**src/rtl/cory_tap2fir_pkg.sv**
```systemverilog
// Shared types and width rules for the serial MAC FIR stage and its round/clip helper.
package cory_tap2fir_pkg;

  // Controller states; encoding kept explicit so reset lands on IDLE.
  typedef enum logic [1:0] {
    ST_IDLE = 2'd0,
    ST_MAC  = 2'd1,
    ST_OUT  = 2'd2
  } fir_state_t;

  // ceil(log2(v)) with a floor of one bit, so even a single-tap filter owns a counter.
  function automatic int cory_clog2(input int v);
    return (v <= 2) ? 1 : $clog2(v);
  endfunction

  // Signed accumulator width: the N+1 bit signed sample times a C bit coefficient,
  // plus headroom for summing up to 32 taps.
  function automatic int cory_acc_bits(input int n, input int c);
    return n + c + 5;
  endfunction

  // Width used while adding the rounding constant, one guard bit above the
  // accumulator so a near-full-scale positive sum cannot wrap negative.
  function automatic int cory_biased_bits(input int a);
    return a + 1;
  endfunction

endpackage

```
**src/rtl/cory_rnd_sat.sv**
```systemverilog
// Combinational round-half-up, arithmetic right shift by S and clip to an unsigned N-bit range.
module cory_rnd_sat
  import cory_tap2fir_pkg::*;
#(
  parameter int A = 21,
  parameter int S = 6,
  parameter int N = 8
) (
  input  logic signed [A-1:0] i_acc,
  output logic        [N-1:0] o_d
);

  localparam int BW = cory_biased_bits(A);
  localparam logic [BW-1:0] HALF = {{(BW-1){1'b0}}, 1'b1} << (S - 1);

  logic signed [BW-1:0] biased;
  logic signed [BW-1:0] shifted;

  assign biased  = {i_acc[A-1], i_acc} + HALF;
  assign shifted = biased >>> S;

  // Negative results clip to zero, anything above the N-bit range clips to full scale.
  always_comb begin
    if (shifted[BW-1]) begin
      o_d = '0;
    end else if (|shifted[BW-2:N]) begin
      o_d = '1;
    end else begin
      o_d = shifted[N-1:0];
    end
  end

endmodule

```
**src/rtl/cory_tap2fir.sv**
```systemverilog
// Serial multiply-accumulate FIR stage: one T-sample window in, one rounded/clipped pixel out.
//
//  state   | meaning
//  --------+-------------------------------------------------------------
//  IDLE    | no work held; window port ready
//  MAC     | one tap per cycle into the accumulator, k = 0 .. T-1
//  OUT     | result held on the z port until i_z_r; window port follows i_z_r
module cory_tap2fir
  import cory_tap2fir_pkg::*;
#(
  parameter int N = 8,
  parameter int T = 12,
  parameter int R = 11,
  parameter int C = 10,
  parameter int S = 8,
  parameter int W = N * T,
  parameter int A = cory_acc_bits(N, C)
) (
  input  logic           clk,
  input  logic           reset,
  input  logic [T*C-1:0] i_coef,
  input  logic           i_a_v,
  input  logic [W-1:0]   i_a_d,
  input  logic [R-1:0]   i_a_cnt,
  input  logic           i_a_last,
  output logic           o_a_r,
  output logic           o_z_v,
  output logic [N-1:0]   o_z_d,
  output logic [R-1:0]   o_z_cnt,
  output logic           o_z_last,
  input  logic           i_z_r
);

  localparam int KW = cory_clog2(T);
  localparam int PW = N + C + 1;

  fir_state_t state_q, state_d;

  logic [W-1:0]   win_q;
  logic [R-1:0]   win_cnt_q;
  logic           win_last_q;
  logic [KW-1:0]  k_q;
  logic           k_last;
  logic           accept;

  logic signed [A-1:0]  acc_q;
  logic signed [A-1:0]  acc_sum;
  logic        [N-1:0]  smp [T];
  logic signed [C-1:0]  cf  [T];
  logic        [PW-1:0] smp_ext;
  logic        [PW-1:0] cf_ext;
  logic signed [PW-1:0] prod;
  logic        [N-1:0]  sat_d;

  assign accept = i_a_v & o_a_r;
  assign k_last = (k_q == KW'(T - 1));
  assign o_z_v  = (state_q == ST_OUT);

  // Unpack the held window and the live coefficient bus into per-tap views.
  always_comb begin
    for (int j = 0; j < T; j++) begin
      smp[j] = win_q[j*N +: N];
      cf[j]  = $signed(i_coef[j*C +: C]);
    end
  end

  // Samples are unsigned, so zero-extend them; coefficients sign-extend. The
  // true product always fits PW signed bits, so the truncated multiply is exact.
  assign smp_ext = {{C{1'b0}}, smp[k_q]};
  assign cf_ext  = {{(N+1){cf[k_q][C-1]}}, cf[k_q]};
  assign prod    = $signed(smp_ext) * $signed(cf_ext);
  assign acc_sum = acc_q + {{(A-PW){prod[PW-1]}}, prod};

  // Round/clip sees the sum including the final tap, so the result can be
  // registered on the same edge that moves MAC into OUT.
  cory_rnd_sat #(
    .A (A),
    .S (S),
    .N (N)
  ) u_rnd_sat (
    .i_acc (acc_sum),
    .o_d   (sat_d)
  );

  // State register.
  always_ff @(posedge clk or posedge reset) begin
    if (reset) begin
      state_q <= ST_IDLE;
    end else begin
      state_q <= state_d;
    end
  end

  // Next state and window-ready; ready never looks at i_a_v.
  always_comb begin
    state_d = state_q;
    o_a_r   = 1'b0;
    case (state_q)
      ST_IDLE: begin
        o_a_r = 1'b1;
        if (i_a_v) begin
          state_d = ST_MAC;
        end
      end
      ST_MAC: begin
        if (k_last) begin
          state_d = ST_OUT;
        end
      end
      ST_OUT: begin
        o_a_r = i_z_r;
        if (i_z_r) begin
          state_d = i_a_v ? ST_MAC : ST_IDLE;
        end
      end
      default: begin
        state_d = ST_IDLE;
      end
    endcase
  end

  // Window and sideband capture on the input handshake.
  always_ff @(posedge clk or posedge reset) begin
    if (reset) begin
      win_q      <= '0;
      win_cnt_q  <= '0;
      win_last_q <= 1'b0;
    end else if (accept) begin
      win_q      <= i_a_d;
      win_cnt_q  <= i_a_cnt;
      win_last_q <= i_a_last;
    end
  end

  // Tap counter and accumulator: cleared on accept, one tap per MAC cycle.
  always_ff @(posedge clk or posedge reset) begin
    if (reset) begin
      acc_q <= '0;
      k_q   <= '0;
    end else if (accept) begin
      acc_q <= '0;
      k_q   <= '0;
    end else if (state_q == ST_MAC) begin
      acc_q <= acc_sum;
      k_q   <= k_last ? '0 : k_q + KW'(1);
    end
  end

  // Result registers load only on entry to OUT and hold through any stall.
  always_ff @(posedge clk or posedge reset) begin
    if (reset) begin
      o_z_d    <= '0;
      o_z_cnt  <= '0;
      o_z_last <= 1'b0;
    end else if ((state_q == ST_MAC) && k_last) begin
      o_z_d    <= sat_d;
      o_z_cnt  <= win_cnt_q;
      o_z_last <= win_last_q;
    end
  end

endmodule

```
**config.mk**
```make
export PLATFORM = asap7
export DESIGN_NAME = cory_tap2fir
export DESIGN_NICKNAME = d
export VERILOG_FILES = /design/src/rtl/cory_tap2fir_pkg.sv /design/src/rtl/cory_rnd_sat.sv /design/src/rtl/cory_tap2fir.sv
export SDC_FILE = /design/constraint.sdc
export NUM_CORES = 1
export LEC_CHECK = 0
export BUFFER_PORTS_ARGS = -buffer_cell BUFx2_ASAP7_75t_R
export CAP_MARGIN = 20
export CORE_MARGIN = 1.5
export CORE_UTILIZATION = 60
export CORNER = TC
export CTS_CLUSTER_DIAMETER = 50
export DETAILED_ROUTE_END_ITERATION = 7
export PLACE_DENSITY = 0.81
export SLEW_MARGIN = 20
export SYNTH_ARGS = -nofsm -noshare
export SYNTH_HDL_FRONTEND = slang
export SYNTH_HIERARCHICAL = 1
export SYNTH_MINIMUM_KEEP_SIZE = 0
export SYNTH_SLANG_ARGS = --single-unit
```
**constraint.sdc**
```tcl
# times in ps, capacitances in fF
create_clock -name clk -period 2630 [get_ports clk]
set_input_delay 0 -clock clk [delete_from_list [all_inputs] [get_ports clk]]
set_output_delay 0 -clock clk [all_outputs]
set_load 5 [all_outputs]
```
**asap7_excerpts/config.mk**
```make
# Some lines of asap7/config.mk
# The design's config.mk overrides what is set with ?=.
export DONT_USE_CELLS          = *x1p*_ASAP7* *xp*_ASAP7*
export DONT_USE_CELLS          += SDF* ICG*
export IO_PLACER_H             ?= M4
export IO_PLACER_V             ?= M5
export PLACE_DENSITY ?= 0.60
export MIN_ROUTING_LAYER       ?= M2
export MIN_CLK_ROUTING_LAYER   ?= M4
export MAX_ROUTING_LAYER       ?= M7
```
**asap7_excerpts/tech.lef**
```lef
# Some lines of asap7/lef/asap7_tech_1x_201209.lef
LAYER M1
  TYPE ROUTING ;
  DIRECTION VERTICAL ;
  PITCH 0.036 ;
  WIDTH 0.018 ;
END M1
LAYER M2
  TYPE ROUTING ;
  DIRECTION HORIZONTAL ;
  WIDTH 0.018 ;
  PITCH 0.045 0.036 ;
END M2
LAYER M3
  TYPE ROUTING ;
  DIRECTION VERTICAL ;
  PITCH 0.036 ;
  WIDTH 0.018 ;
END M3
LAYER M4
  TYPE ROUTING ;
  DIRECTION HORIZONTAL ;
  PITCH 0.048 ;
  WIDTH 0.024 ;
END M4
LAYER M5
  TYPE ROUTING ;
  DIRECTION VERTICAL ;
  PITCH 0.048 ;
  WIDTH 0.024 ;
END M5
LAYER M6
  TYPE ROUTING ;
  DIRECTION HORIZONTAL ;
  PITCH 0.064 ;
  WIDTH 0.032 ;
END M6
LAYER M7
  TYPE ROUTING ;
  DIRECTION VERTICAL ;
  PITCH 0.064 ;
  WIDTH 0.032 ;
  TYPE ROUTING ;
  DIRECTION VERTICAL ;
END M7
# Some lines of asap7/lef/asap7sc7p5t_28_R_1x_220121a.lef
SITE asap7sc7p5t
  CLASS CORE ;
  SIZE 0.054 BY 0.270 ;
END asap7sc7p5t
```
**asap7_excerpts/setRC.tcl**
```tcl
# Some lines of asap7/setRC.tcl
# Resistance in kohm and capacitance in fF, per um of wire. Final timing uses extracted values instead.
set_layer_rc -layer M2 -resistance 4.62311E-02 -capacitance 1.84542E-01
set_layer_rc -layer M3 -resistance 3.63251E-02 -capacitance 1.53955E-01
set_layer_rc -layer M4 -resistance 2.03083E-02 -capacitance 1.89434E-01
set_layer_rc -layer M5 -resistance 1.93005E-02 -capacitance 1.71593E-01
set_layer_rc -layer M6 -resistance 1.18619E-02 -capacitance 1.76146E-01
set_layer_rc -layer M7 -resistance 1.25311E-02 -capacitance 1.47030E-01
set_wire_rc -signal -resistance 3.23151E-02 -capacitance 1.73323E-01
set_wire_rc -clock -resistance 5.13971E-02 -capacitance 1.44549E-01
```
**asap7_excerpts/cells.lib**
```liberty
/* Excerpt of the cell library that the flow read, with its values unchanged. Cells: for some kinds
   of gate, the type with the most instances after synthesis of the first run. Some cells of the
   worst setup path after layout of the first run are included. Delay tables are given for some arcs
   of that path. Where several tables fit an arc's edges, the slowest sets its delay; tables that
   set no delay on this path are left out. The other tables are samples, cut to their first index
   points. Units and nominal conditions, the same in each file, are given once. Everything else is
   left out. */
/* asap7/lib/NLDM/asap7sc7p5t_INVBUF_RVT_TT_nldm_220122.lib.gz */
library (asap7sc7p5t_INVBUF_RVT_TT_nldm_211120) {
  delay_model : table_lookup;
  capacitive_load_unit (1,ff);
  leakage_power_unit : "1pW";
  time_unit : "1ps";
  voltage_unit : "1V";
  nom_temperature : 25;
  nom_voltage : 0.7;
  operating_conditions (PVT_0P7V_25C) {
    process : 1;
    temperature : 25;
    voltage : 0.7;
  }
  cell (INVx1_ASAP7_75t_R) {
    area : 0.04374;
    leakage_power () {
      value : 51.1588;
    }
    pin (Y) {
      direction : output;
      function : "!A";
    }
    pin (A) {
      direction : input;
      capacitance : 0.619928;
    }
  }
}
/* asap7/lib/NLDM/asap7sc7p5t_OA_RVT_TT_nldm_211120.lib.gz */
library (asap7sc7p5t_OA_RVT_TT_nldm_211120) {
  cell (OA21x2_ASAP7_75t_R) {
    area : 0.10206;
    leakage_power () {
      value : 177.822;
    }
    pin (Y) {
      direction : output;
      function : "(A1 * B) + (A2 * B)";
    }
    pin (A1) {
      direction : input;
      capacitance : 0.554684;
    }
    pin (A2) {
      direction : input;
      capacitance : 0.584891;
    }
    pin (B) {
      direction : input;
      capacitance : 0.572654;
    }
  }
}
/* asap7/lib/NLDM/asap7sc7p5t_SEQ_RVT_TT_nldm_220123.lib */
library (asap7sc7p5t_SEQ_RVT_TT_nldm_220123) {
  power_lut_template (passive_power_template_7x1) {
    variable_1 : input_transition_time;
  }
  cell (DFFASRHQNx1_ASAP7_75t_R) {
    area : 0.37908;
    leakage_power () {
      value : 288.555;
    }
    pin (QN) {
      direction : output;
      function : "IQN";
    }
    pin (CLK) {
      direction : input;
      capacitance : 0.462899;
      internal_power () {
        when : "(!D * !RESETN * !SETN * !QN)";
        rise_power (passive_power_template_7x1) {
          index_1 ("5, 10");
          values ( \
            "0.267014, 0.264108" \
          );
        }
      }
    }
    pin (D) {
      direction : input;
      capacitance : 0.561679;
    }
    pin (RESETN) {
      direction : input;
      capacitance : 0.73979;
    }
    pin (SETN) {
      direction : input;
      capacitance : 1.07945;
    }
    ff (IQN,IQNN) {
      clear : "!SETN";
      clocked_on : "CLK";
      next_state : "!D";
      preset : "!RESETN";
    }
  }
}
/* asap7/lib/NLDM/asap7sc7p5t_SIMPLE_RVT_TT_nldm_211120.lib.gz */
library (asap7sc7p5t_SIMPLE_RVT_TT_nldm_211120) {
  lu_table_template (delay_template_7x7_x1) {
    variable_1 : input_net_transition;
    variable_2 : total_output_net_capacitance;
  }
  cell (AND4x1_ASAP7_75t_R) {
    area : 0.10206;
    pin (Y) {
      direction : output;
      function : "(A * B * C * D)";
      timing () {
        related_pin : "C";
        timing_sense : positive_unate;
        timing_type : combinational;
        cell_rise (delay_template_7x7_x1) {
          index_1 ("5, 10, 20, 40, 80, 160, 320");
          index_2 ("0.72, 1.44, 2.88, 5.76, 11.52, 23.04, 46.08");
          values ( \
            "29.1227, 33.2844, 40.2622, 52.5366, 75.6765, 121.208, 212.035", \
            "30.149, 34.2981, 41.2794, 53.57, 76.6978, 122.235, 213.059", \
            "31.9729, 36.1195, 43.0939, 55.3747, 78.5189, 124.06, 214.892", \
            "35.315, 39.5005, 46.5106, 58.8373, 81.9957, 127.555, 218.387", \
            "40.4174, 44.717, 51.9098, 64.4859, 87.8195, 133.384, 224.23", \
            "48.2409, 52.7504, 60.1525, 72.8485, 96.2897, 142.225, 233.187", \
            "58.9637, 63.9087, 71.7475, 84.7409, 108.339, 154.215, 245.122" \
          );
        }
      }
    }
    pin (A) {
      direction : input;
      capacitance : 0.59462;
    }
    pin (B) {
      direction : input;
      capacitance : 0.552521;
    }
    pin (C) {
      direction : input;
      capacitance : 0.549304;
    }
    pin (D) {
      direction : input;
      capacitance : 0.567779;
    }
  }
  cell (NAND2x1_ASAP7_75t_R) {
    area : 0.08748;
    leakage_power () {
      value : 91.2355;
    }
    pin (Y) {
      direction : output;
      function : "(!A) + (!B)";
    }
    pin (A) {
      direction : input;
      capacitance : 0.990183;
    }
    pin (B) {
      direction : input;
      capacitance : 0.990331;
    }
  }
  cell (XNOR2x1_ASAP7_75t_R) {
    area : 0.17496;
    pin (Y) {
      direction : output;
      function : "(A * B) + (!A * !B)";
      timing () {
        related_pin : "A";
        timing_sense : negative_unate;
        timing_type : combinational;
        when : "!B";
        cell_rise (delay_template_7x7_x1) {
          index_1 ("5, 10, 20, 40, 80, 160, 320");
          index_2 ("0.72, 1.44, 2.88, 5.76, 11.52, 23.04, 46.08");
          values ( \
            "10.0009, 12.9809, 18.6504, 29.8865, 52.1916, 96.7083, 185.617", \
            "11.5629, 14.4858, 20.2449, 31.4337, 53.7817, 98.2723, 187.177", \
            "14.6354, 17.8738, 23.5471, 34.9191, 57.1598, 101.749, 190.777", \
            "19.1882, 23.2889, 30.1788, 41.5299, 63.6486, 108.013, 196.938", \
            "25.3509, 30.7346, 39.7912, 54.3285, 77.2247, 121.759, 210.187", \
            "33.7757, 40.7585, 52.8912, 71.9808, 102.4, 149.356, 238.345", \
            "46.1366, 55.1965, 70.8692, 96.2659, 136.176, 198.01, 293.687" \
          );
        }
      }
    }
    pin (A) {
      direction : input;
      capacitance : 1.51956;
    }
    pin (B) {
      direction : input;
      capacitance : 1.51635;
    }
  }
}
```
The excerpt's cells in the synthesized netlist of the first run
- cells by type (cell type ; count ; area (um^2)):
    NAND2x1 ; 214 ; 18.721
    INVx1 ; 204 ; 8.923
    OA21x2 ; 174 ; 17.758
    DFFASRHQNx1 ; 157 ; 59.516
    AND4x1 ; 17 ; 1.735
    XNOR2x1 ; 1 ; 0.175
    other types (43) ; 1021 ; 115.284
    all cells ; 1788 ; 222.112

Slew, load and delay along the final worst setup path of the first run
With extracted wires. A load is pins plus wire; the timer also models wire resistance, so a delay can differ from the table's value at that load.
- path type: reg2reg
- clock arrival at the launching flip-flop: 87.9 ps
- arcs (cell type ; pins ; edge in and out ; wire delay to the input (ps) ; slew at the input (ps) ; load (fF) ; cell delay (ps) ; output arrival (ps)):
    DFFASRHQNx1 ; CLK -> QN ; rise -> rise ; 0.0 ; 18.9 ; 1.73 ; 62.8 ; 150.7
    BUFx6f ; A -> Y ; rise -> rise ; 0.2 ; 29.2 ; 76.39 ; 51.9 ; 202.9
    INVx2 ; A -> Y ; rise -> fall ; 26.1 ; 153.7 ; 38.14 ; 101.5 ; 330.5
    OA211x2 ; C -> Y ; fall -> fall ; 26.0 ; 194.8 ; 1.74 ; 94.4 ; 450.8
    OA33x2 ; A2 -> Y ; fall -> fall ; 0.3 ; 22.2 ; 4.96 ; 53.1 ; 504.3
    NAND2x1 ; A -> Y ; fall -> rise ; 1.8 ; 34.3 ; 12.39 ; 66.4 ; 572.5
    AND2x2 ; A -> Y ; rise -> rise ; 2.1 ; 121.3 ; 2.09 ; 38.0 ; 612.6
    FAx1 ; B -> SN ; rise -> rise ; 0.1 ; 17.0 ; 0.76 ; 37.7 ; 650.5
    INVx1 ; A -> Y ; rise -> fall ; 0.1 ; 36.1 ; 2.10 ; 19.8 ; 670.3
    FAx1 ; B -> CON ; fall -> rise ; 0.2 ; 23.0 ; 6.00 ; 67.5 ; 738.0
    FAx1 ; CON -> SN ; rise -> fall ; 0.0 ; 123.8 ; 0.66 ; 26.9 ; 764.9
    INVx1 ; A -> Y ; fall -> rise ; 0.0 ; 35.3 ; 1.87 ; 21.5 ; 786.5
    [9 not listed] ; n/a ; n/a ; n/a ; n/a ; n/a ; n/a ; n/a
    OR5x1 ; A -> Y ; fall -> fall ; 0.3 ; 20.2 ; 1.79 ; 45.9 ; 1420.4
    AO31x2 ; A2 -> Y ; fall -> fall ; 0.2 ; 24.5 ; 2.86 ; 26.9 ; 1447.5
    AO21x1 ; A2 -> Y ; fall -> fall ; 0.3 ; 14.3 ; 2.24 ; 27.3 ; 1475.1
    OA21x2 ; A2 -> Y ; fall -> fall ; 0.2 ; 20.5 ; 1.54 ; 28.6 ; 1504.0
    XNOR2x1 ; A -> Y ; fall -> rise ; 0.0 ; 11.8 ; 4.46 ; 26.6 ; 1530.7
    AND4x1 ; C -> Y ; rise -> rise ; 0.7 ; 46.9 ; 1.59 ; 41.1 ; 1572.5
    AND4x1 ; C -> Y ; rise -> rise ; 0.2 ; 22.9 ; 1.06 ; 34.4 ; 1607.1
    XOR2x2 ; B -> Y ; rise -> fall ; 0.1 ; 18.2 ; 5.55 ; 36.7 ; 1643.9
    OR4x1 ; B -> Y ; fall -> fall ; 1.2 ; 27.0 ; 0.93 ; 40.3 ; 1685.4
    OA21x2 ; A2 -> Y ; fall -> fall ; 0.1 ; 15.5 ; 0.73 ; 25.1 ; 1710.6
    OR3x1 ; A -> Y ; fall -> fall ; 0.1 ; 9.5 ; 0.69 ; 26.5 ; 1737.2
    OA21x2 ; B -> Y ; fall -> fall ; 0.1 ; 14.5 ; 0.62 ; 18.6 ; 1755.9
- arrival time: 1755.9 ps
- required time: 2708.8 ps
- setup slack: 952.9 ps

==> results of run 1 <==
-- final timing paths --
check                              start     endpoint  cells past startpoint
max                               k_q[0]     o_z_d[2]                     31
max in group asynchronous          reset    win_q[81]                      9
min in group asynchronous          reset    win_q[36]                      8
min reg2reg                win_cnt_q[10]  o_z_cnt[10]                      2
max reg2reg                       k_q[0]     o_z_d[2]                     31
min                            i_a_d[28]    win_q[28]                      7
-- state kept, by name, indices dropped and copies added, names as in the netlist --
register,count
k_q,4
o_z_last,1
win_cnt_q,11
win_last_q,1
acc_q,23
state_q,2
o_z_cnt,11
o_z_d,8
win_q,96
-- per-stage QoR --
stage                     util [%]  worst slack (ps)  hold slack (ps)
after floorplan                  -              1206             5.87
after global routing          78.4               923            -1.10
after CTS                     77.9              1036            -17.7
after global placement        67.2               973             24.6
final                         78.4               953           -0.982
after detailed placement      67.3              1046             25.3
-- routing by layer --
metal  vias to the layer above  track usage (%)  part of all wire, %
M7                           -                0                    0
M6                           0           0.0986                 0.12
M5                           8             7.22                  7.9
M4                         540             4.69                   17
M3                        2893             34.5                   51
M2                       11300             31.5                   24
M1                        7421                -                    -
-- critical path, delay by kind of cell, from the launching register on --
kind                     cells  cell delay [ps]
AO/OA/AOI/OAI               10              382
buffers and inverters        4              195
XOR/XNOR                     2               63
flip-flops                   1               63
adder cells (fa/ha/maj)      4              424
AND/OR/NAND/NOR             11              478
-- final cells by class --
cell class / instances / area (um2) / area share (%)
Clock buffer: 20 / 3.59 / 1.26
Tap cell: 140 / 4.08 / 1.44
Sequential cell: 157 / 59.5 / 21.0
Tie cell: 157 / 6.87 / 2.42
Timing Repair Buffer: 744 / 54.7 / 19.2
Multi-Input combinational cell: 1312 / 145 / 51.0
Inverter: 206 / 9.10 / 3.20
Clock inverter: 11 / 1.49 / 0.524
-- what timing repair did --
action | CTS | global route
hold buffers | 455 | 24
setup buffers | 0 | 0
endpoints found under the setup margin | 0 | 0
endpoints found under the hold margin | 199 | 23
==> impl_results.md, run 1 <==
* Result of the run: finished, violations left
* Violations in the final reports: negative hold slack
* Data required, critical path at 2709 ps
* Synth-to-Final Area Change at 28.0%
* Core Box Area at 362 um2
* Highest-count cells in the layout ignoring fill and taps: BUFx2 (736), NAND2x1 (214), INVx1 (202)
* Initial standard-cell utilization of the core at 61.3%
* 1st-iter DRT viols at 824
* Share of layout cells above drive strength 1 at 54.5%
* Worst hold slack at -0.982 ps
* Slowest cell delay on critical path at 170 ps
* Endpoint kind of the worst setup timing path: register
* Leading cell type in the layout, fill and taps excluded: BUFx2
* Setup repair after global routing missed its margin: false
* CTS Buf Count at 17
* Crit-path max FO at 95
* Post-synthesis average cell area at 0.124 um2
* Most common cell on crit path: FAx1
* Number of antenna repair diodes at 0
* Layout Cell Area excl Fill at 284 um2
* Chip Width at 22.2 um
* Aggregate global-route resource usage at 16.0%
* Clock sink count at 157
* Warnings from Yosys at 33
* Post-layout net count at 2882
* Final wirelength at 7.41 mm
* Filler cell count at 1375
* First-pass GRT wire length at 10.4 mm
* Initial DRT Pass Iterations at 4
* H-Tree Level Count at 4
* IO Pins at 254
* Transition time at the pin with the least slew margin at 313 ps
* Count of non-filler cells in the finished layout at 2747
* Placed standard-cell area at 244 um2
* M4 wire length at 1.23 mm
* Number of port buffers at 253
* Cell with the largest stage delay on the worst path: FAx1
* Normalized max-slew margin at 2.29%
* Vias in the first global route at 19700
* Netlist Area Pre-Place at 222 um2
* Cell count after placement at 2237
* Maximum capacitance violations at 0
* Die height at 22.2 um
* Number of routed nets with antenna violations at 0
* Setup tns final at 0 ps
* TritonCTS clock tree: done
* Post-synthesis cell count at 1787
* Length of routed M3 wiring at 3.79 mm
* Class of the most critical hold timing path: input pin to register
* Clock period minus worst slack at 1677 ps
* Number of hold violations in the final report at 1
* Maximum clock rate at 596 MHz
* Placed wire-length estimate after detailed placement at 3.98 mm
* Arrival time of data at the critical path endpoint at 1756 ps
* Clock latency reported for the late side of the worst-skew pair at 94 ps
* Category of the worst setup path launch point: register
* Number of vias in the routed layout at 22200
* Setup Viol. Count Final at 0
* Number of placement rows at 70
* Clock root cell: BUFx4
* Global route total overflow at 0
* RePlAce Congestion at 0.597
* Number of buffers on the longest clock path at 2
* Largest clock skew in the final design at 11.8 ps
* Avg Vias per Cell at 8.08
* Post-detailed-route wirelength per cell at 2.70 um
* Die outline area at 494 um2
* # DRC at 0
* DRT M2 WL at 1.80 mm
* Max-slew violation total from the final report at 0
* Maximum number of pins on one net before global-route repair at 109
* Final period utilization at 63.8%
* Worst Setup Path Type: register to register
* FF-to-FF setup slack at 953 ps
* Clock edge transition at the registers on the reported setup and hold paths at 19 ps
Power of run 1 is not shown: default switching activity piles up to over one toggle a cycle in this logic, so the estimate is an artifact.
==> run 2: changes to the inputs <==
- CORE_UTILIZATION: 60 -> 54
- PLACE_DENSITY: 0.81 -> 0.77
- clock period: 2630 -> 1480 ps (I/O delays scaled with it)
==> run 2 against run 1 <==
Cell area up 1.6%; sequential cell count unchanged; core utilization down 7.1 points; largest cell class unchanged; the flow now finishes without violations; final cell count up 1.5%.
==> impl_results.md, run 2 (synthesized netlist as in run 1, its figures left out) <==
* Data required, critical path at 1559 ps (-1150 ps)
* Initial standard-cell utilization of the core at 54.9% (-6.4 points)
* PnR worst setup slack at 56.7 ps (-896 ps)
* Share of layout cells above drive strength 1 at 55.1% (+0.55 points)
* Setup Viol. Count Final at 0 (unchanged)
* Largest clock skew in the final design at 11.6 ps (-0.280 ps)
* Final period utilization at 96.2% (+32 points)
* Post-detailed-route wirelength per cell at 2.58 um (-4.4%)
* Worst slack after detailed placement at 93.4 ps (-953 ps)
* Worst Setup Path Type: register to register
* Synth-to-Final Area Change at 30.0%
* Clock period minus worst slack at 1423 ps (-254 ps)
* Register ranked first by flip-flop count: win_q
* Hold_sp: i_a_d[69]
* Number of flip-flops under the largest register name at 96 (unchanged)
* Vias in the first global route at 19600 (-0.34%)
* CTS Buf Count at 17 (unchanged)
* Core Box Area at 405 um2 (+12%)
* RePlAce Congestion at 0.576 (-3.5%)
* Chip Width at 23.3 um (+4.7%)
* Arrival time of data at the critical path endpoint at 1502 ps (-254 ps)
* Filler cell count at 1583 (+15%)
* Maximum capacitance violations at 0 (unchanged)
* Highest-count cells in the layout ignoring fill and taps: BUFx2 (745), NAND2x1 (214), INVx1 (202)
* Aggregate global-route resource usage at 14.5% (-1.5 points)
* Setup tns final at 0 ps (unchanged)
* Slowest cell delay on critical path at 95 ps (-75 ps)
* H-Tree Level Count at 4 (unchanged)
* Clock sink count at 157 (unchanged)
* Maximum clock rate at 703 MHz (+18%)
* Maximum number of pins on one net before global-route repair at 115 (+5.5%)
* Max-slew violation total from the final report at 0 (unchanged)
* Setup repair after global routing missed its margin: false
* 1st-iter DRT viols at 648 (-21%)
* Placed wire-length estimate after detailed placement at 4.07 mm (+2.1%)
* Number of antenna repair diodes at 0 (unchanged)
* Leading cell type in the layout, fill and taps excluded: BUFx2
* Endpoint kind of the worst setup timing path: register
* Die height at 23.3 um (+4.7%)
* Number of port buffers at 253 (unchanged)
* First-pass GRT wire length at 10.2 mm (-2.5%)
* Depth of the worst register-to-register path at 38 (+23%)
* Multi-input logic area at 145 um2 (unchanged)
* Clock edge transition at the registers on the reported setup and hold paths at 19 ps (about the same)
* Core occupancy in the finished layout at 71.3% (-7.1 points)
* Number of routed nets with antenna violations at 0 (unchanged)
* Final wirelength at 7.19 mm (-3.0%)
* Reg2Reg Capture Point: o_z_d[7]
* Number of buffers on the longest clock path at 2 (unchanged)
* Die outline area at 542 um2 (+9.6%)
* M4 wire length at 1.05 mm (-14%)
* Reg2reg start: k_q[1]
* FF-to-FF setup slack at 57 ps (-896 ps)
* Hold Crit Depth at 6 (-1)
* Global route total overflow at 0 (unchanged)
* Reg area at 59.5 um2 (unchanged)
* Post-layout net count at 2913 (+1.1%)
* Number of placement rows at 74 (+5.7%)
* DRT M2 WL at 1.83 mm (+1.6%)
* Category of the worst setup path launch point: register
* Number of hold violations in the final report at 0 (-1)
* Cell with the largest stage delay on the worst path: DFFASRHQNx1
* Initial DRT Pass Iterations at 4 (unchanged)
* Avg Vias per Cell at 7.82 (-3.2%)
* IO Pins at 254 (unchanged)
* Length of routed M3 wiring at 3.74 mm (-1.3%)
* Largest registers: win_q (96), acc_q (23)
* Result of the run: finished, final reports clean
* # DRC at 0 (unchanged)
* Class of the most critical hold timing path: input pin to register
* End point of the worst hold path: win_q[69]
* Number of vias in the routed layout at 21800 (-1.8%)
* Normalized max-slew margin at 26.0% (+24 points)
* Most common cell on crit path: AO21x1
* TritonCTS clock tree: done
* Crit-path max FO at 19 (-80%)
* Clock latency reported for the late side of the worst-skew pair at 94 ps (about the same)
* Transition time at the pin with the least slew margin at 237 ps (-75.8 ps)
* Clock root cell: BUFx4
run 2: per-layer routing:
layer  GRT usage [%]  up-vias  share of wire [%]
M2              28.5    11300                 25
M1                 -     7486                  -
M7            0.0313        -               0.39
M5              5.97       15                7.3
M6            0.0799       10               0.15
M4              4.10      485                 15
M3              32.1     2506                 52
run 2: worst max-delay path by stage:
stage / to / from / cells past startpoint / slack [ps]
floorplan: o_z_d[5] / k_q[1] / 40 / 56
global placement: o_z_d[0] / k_q[1] / 38 / 134
detailed placement: o_z_d[7] / k_q[1] / 38 / 93
CTS: o_z_d[7] / k_q[1] / 38 / 89
global route: o_z_d[7] / k_q[1] / 38 / 30
finish: o_z_d[7] / k_q[1] / 38 / 57
run 2: per-stage QoR:
step                      hold WS (ps)  std cells  instance area (um2)
final                            0.579       2787                  288
after global routing             -2.98       2787                  288
after CTS                        -18.7       2751                  285
after detailed placement          24.2       2260                  246
after global placement            24.2       2260                  246
after floorplan                   5.87       1943                  229
run 2: final cells by class:
cell class,instances,area share (%)
sequential,157,20.6
tie,157,2.38
timing repair buffer,775,20.1
tap,148,1.50
clock buffer,20,1.32
multi-input combinational,1312,50.2
clock inverter,12,0.713
inverter,206,3.15
run 2: critical path, delay by kind of cell (launching register included):
kind | cells | cell delay [ps]
buffers and inverters | 6 | 195
xor gates and xnor gates | 2 | 65
and+or+nand+nor | 15 | 511
DFF | 1 | 95
adders and majority gates | 3 | 174
AOI/OAI and AO/OA | 12 | 356
run 2: timing repair:
| action | in CTS | in global routing |
|---|---|---|
| hold endpoints to repair | 195 | 39 |
| hold buffers | 459 | 33 |
| setup buffers | 0 | 0 |
Power of run 2 is left out for the same reason.
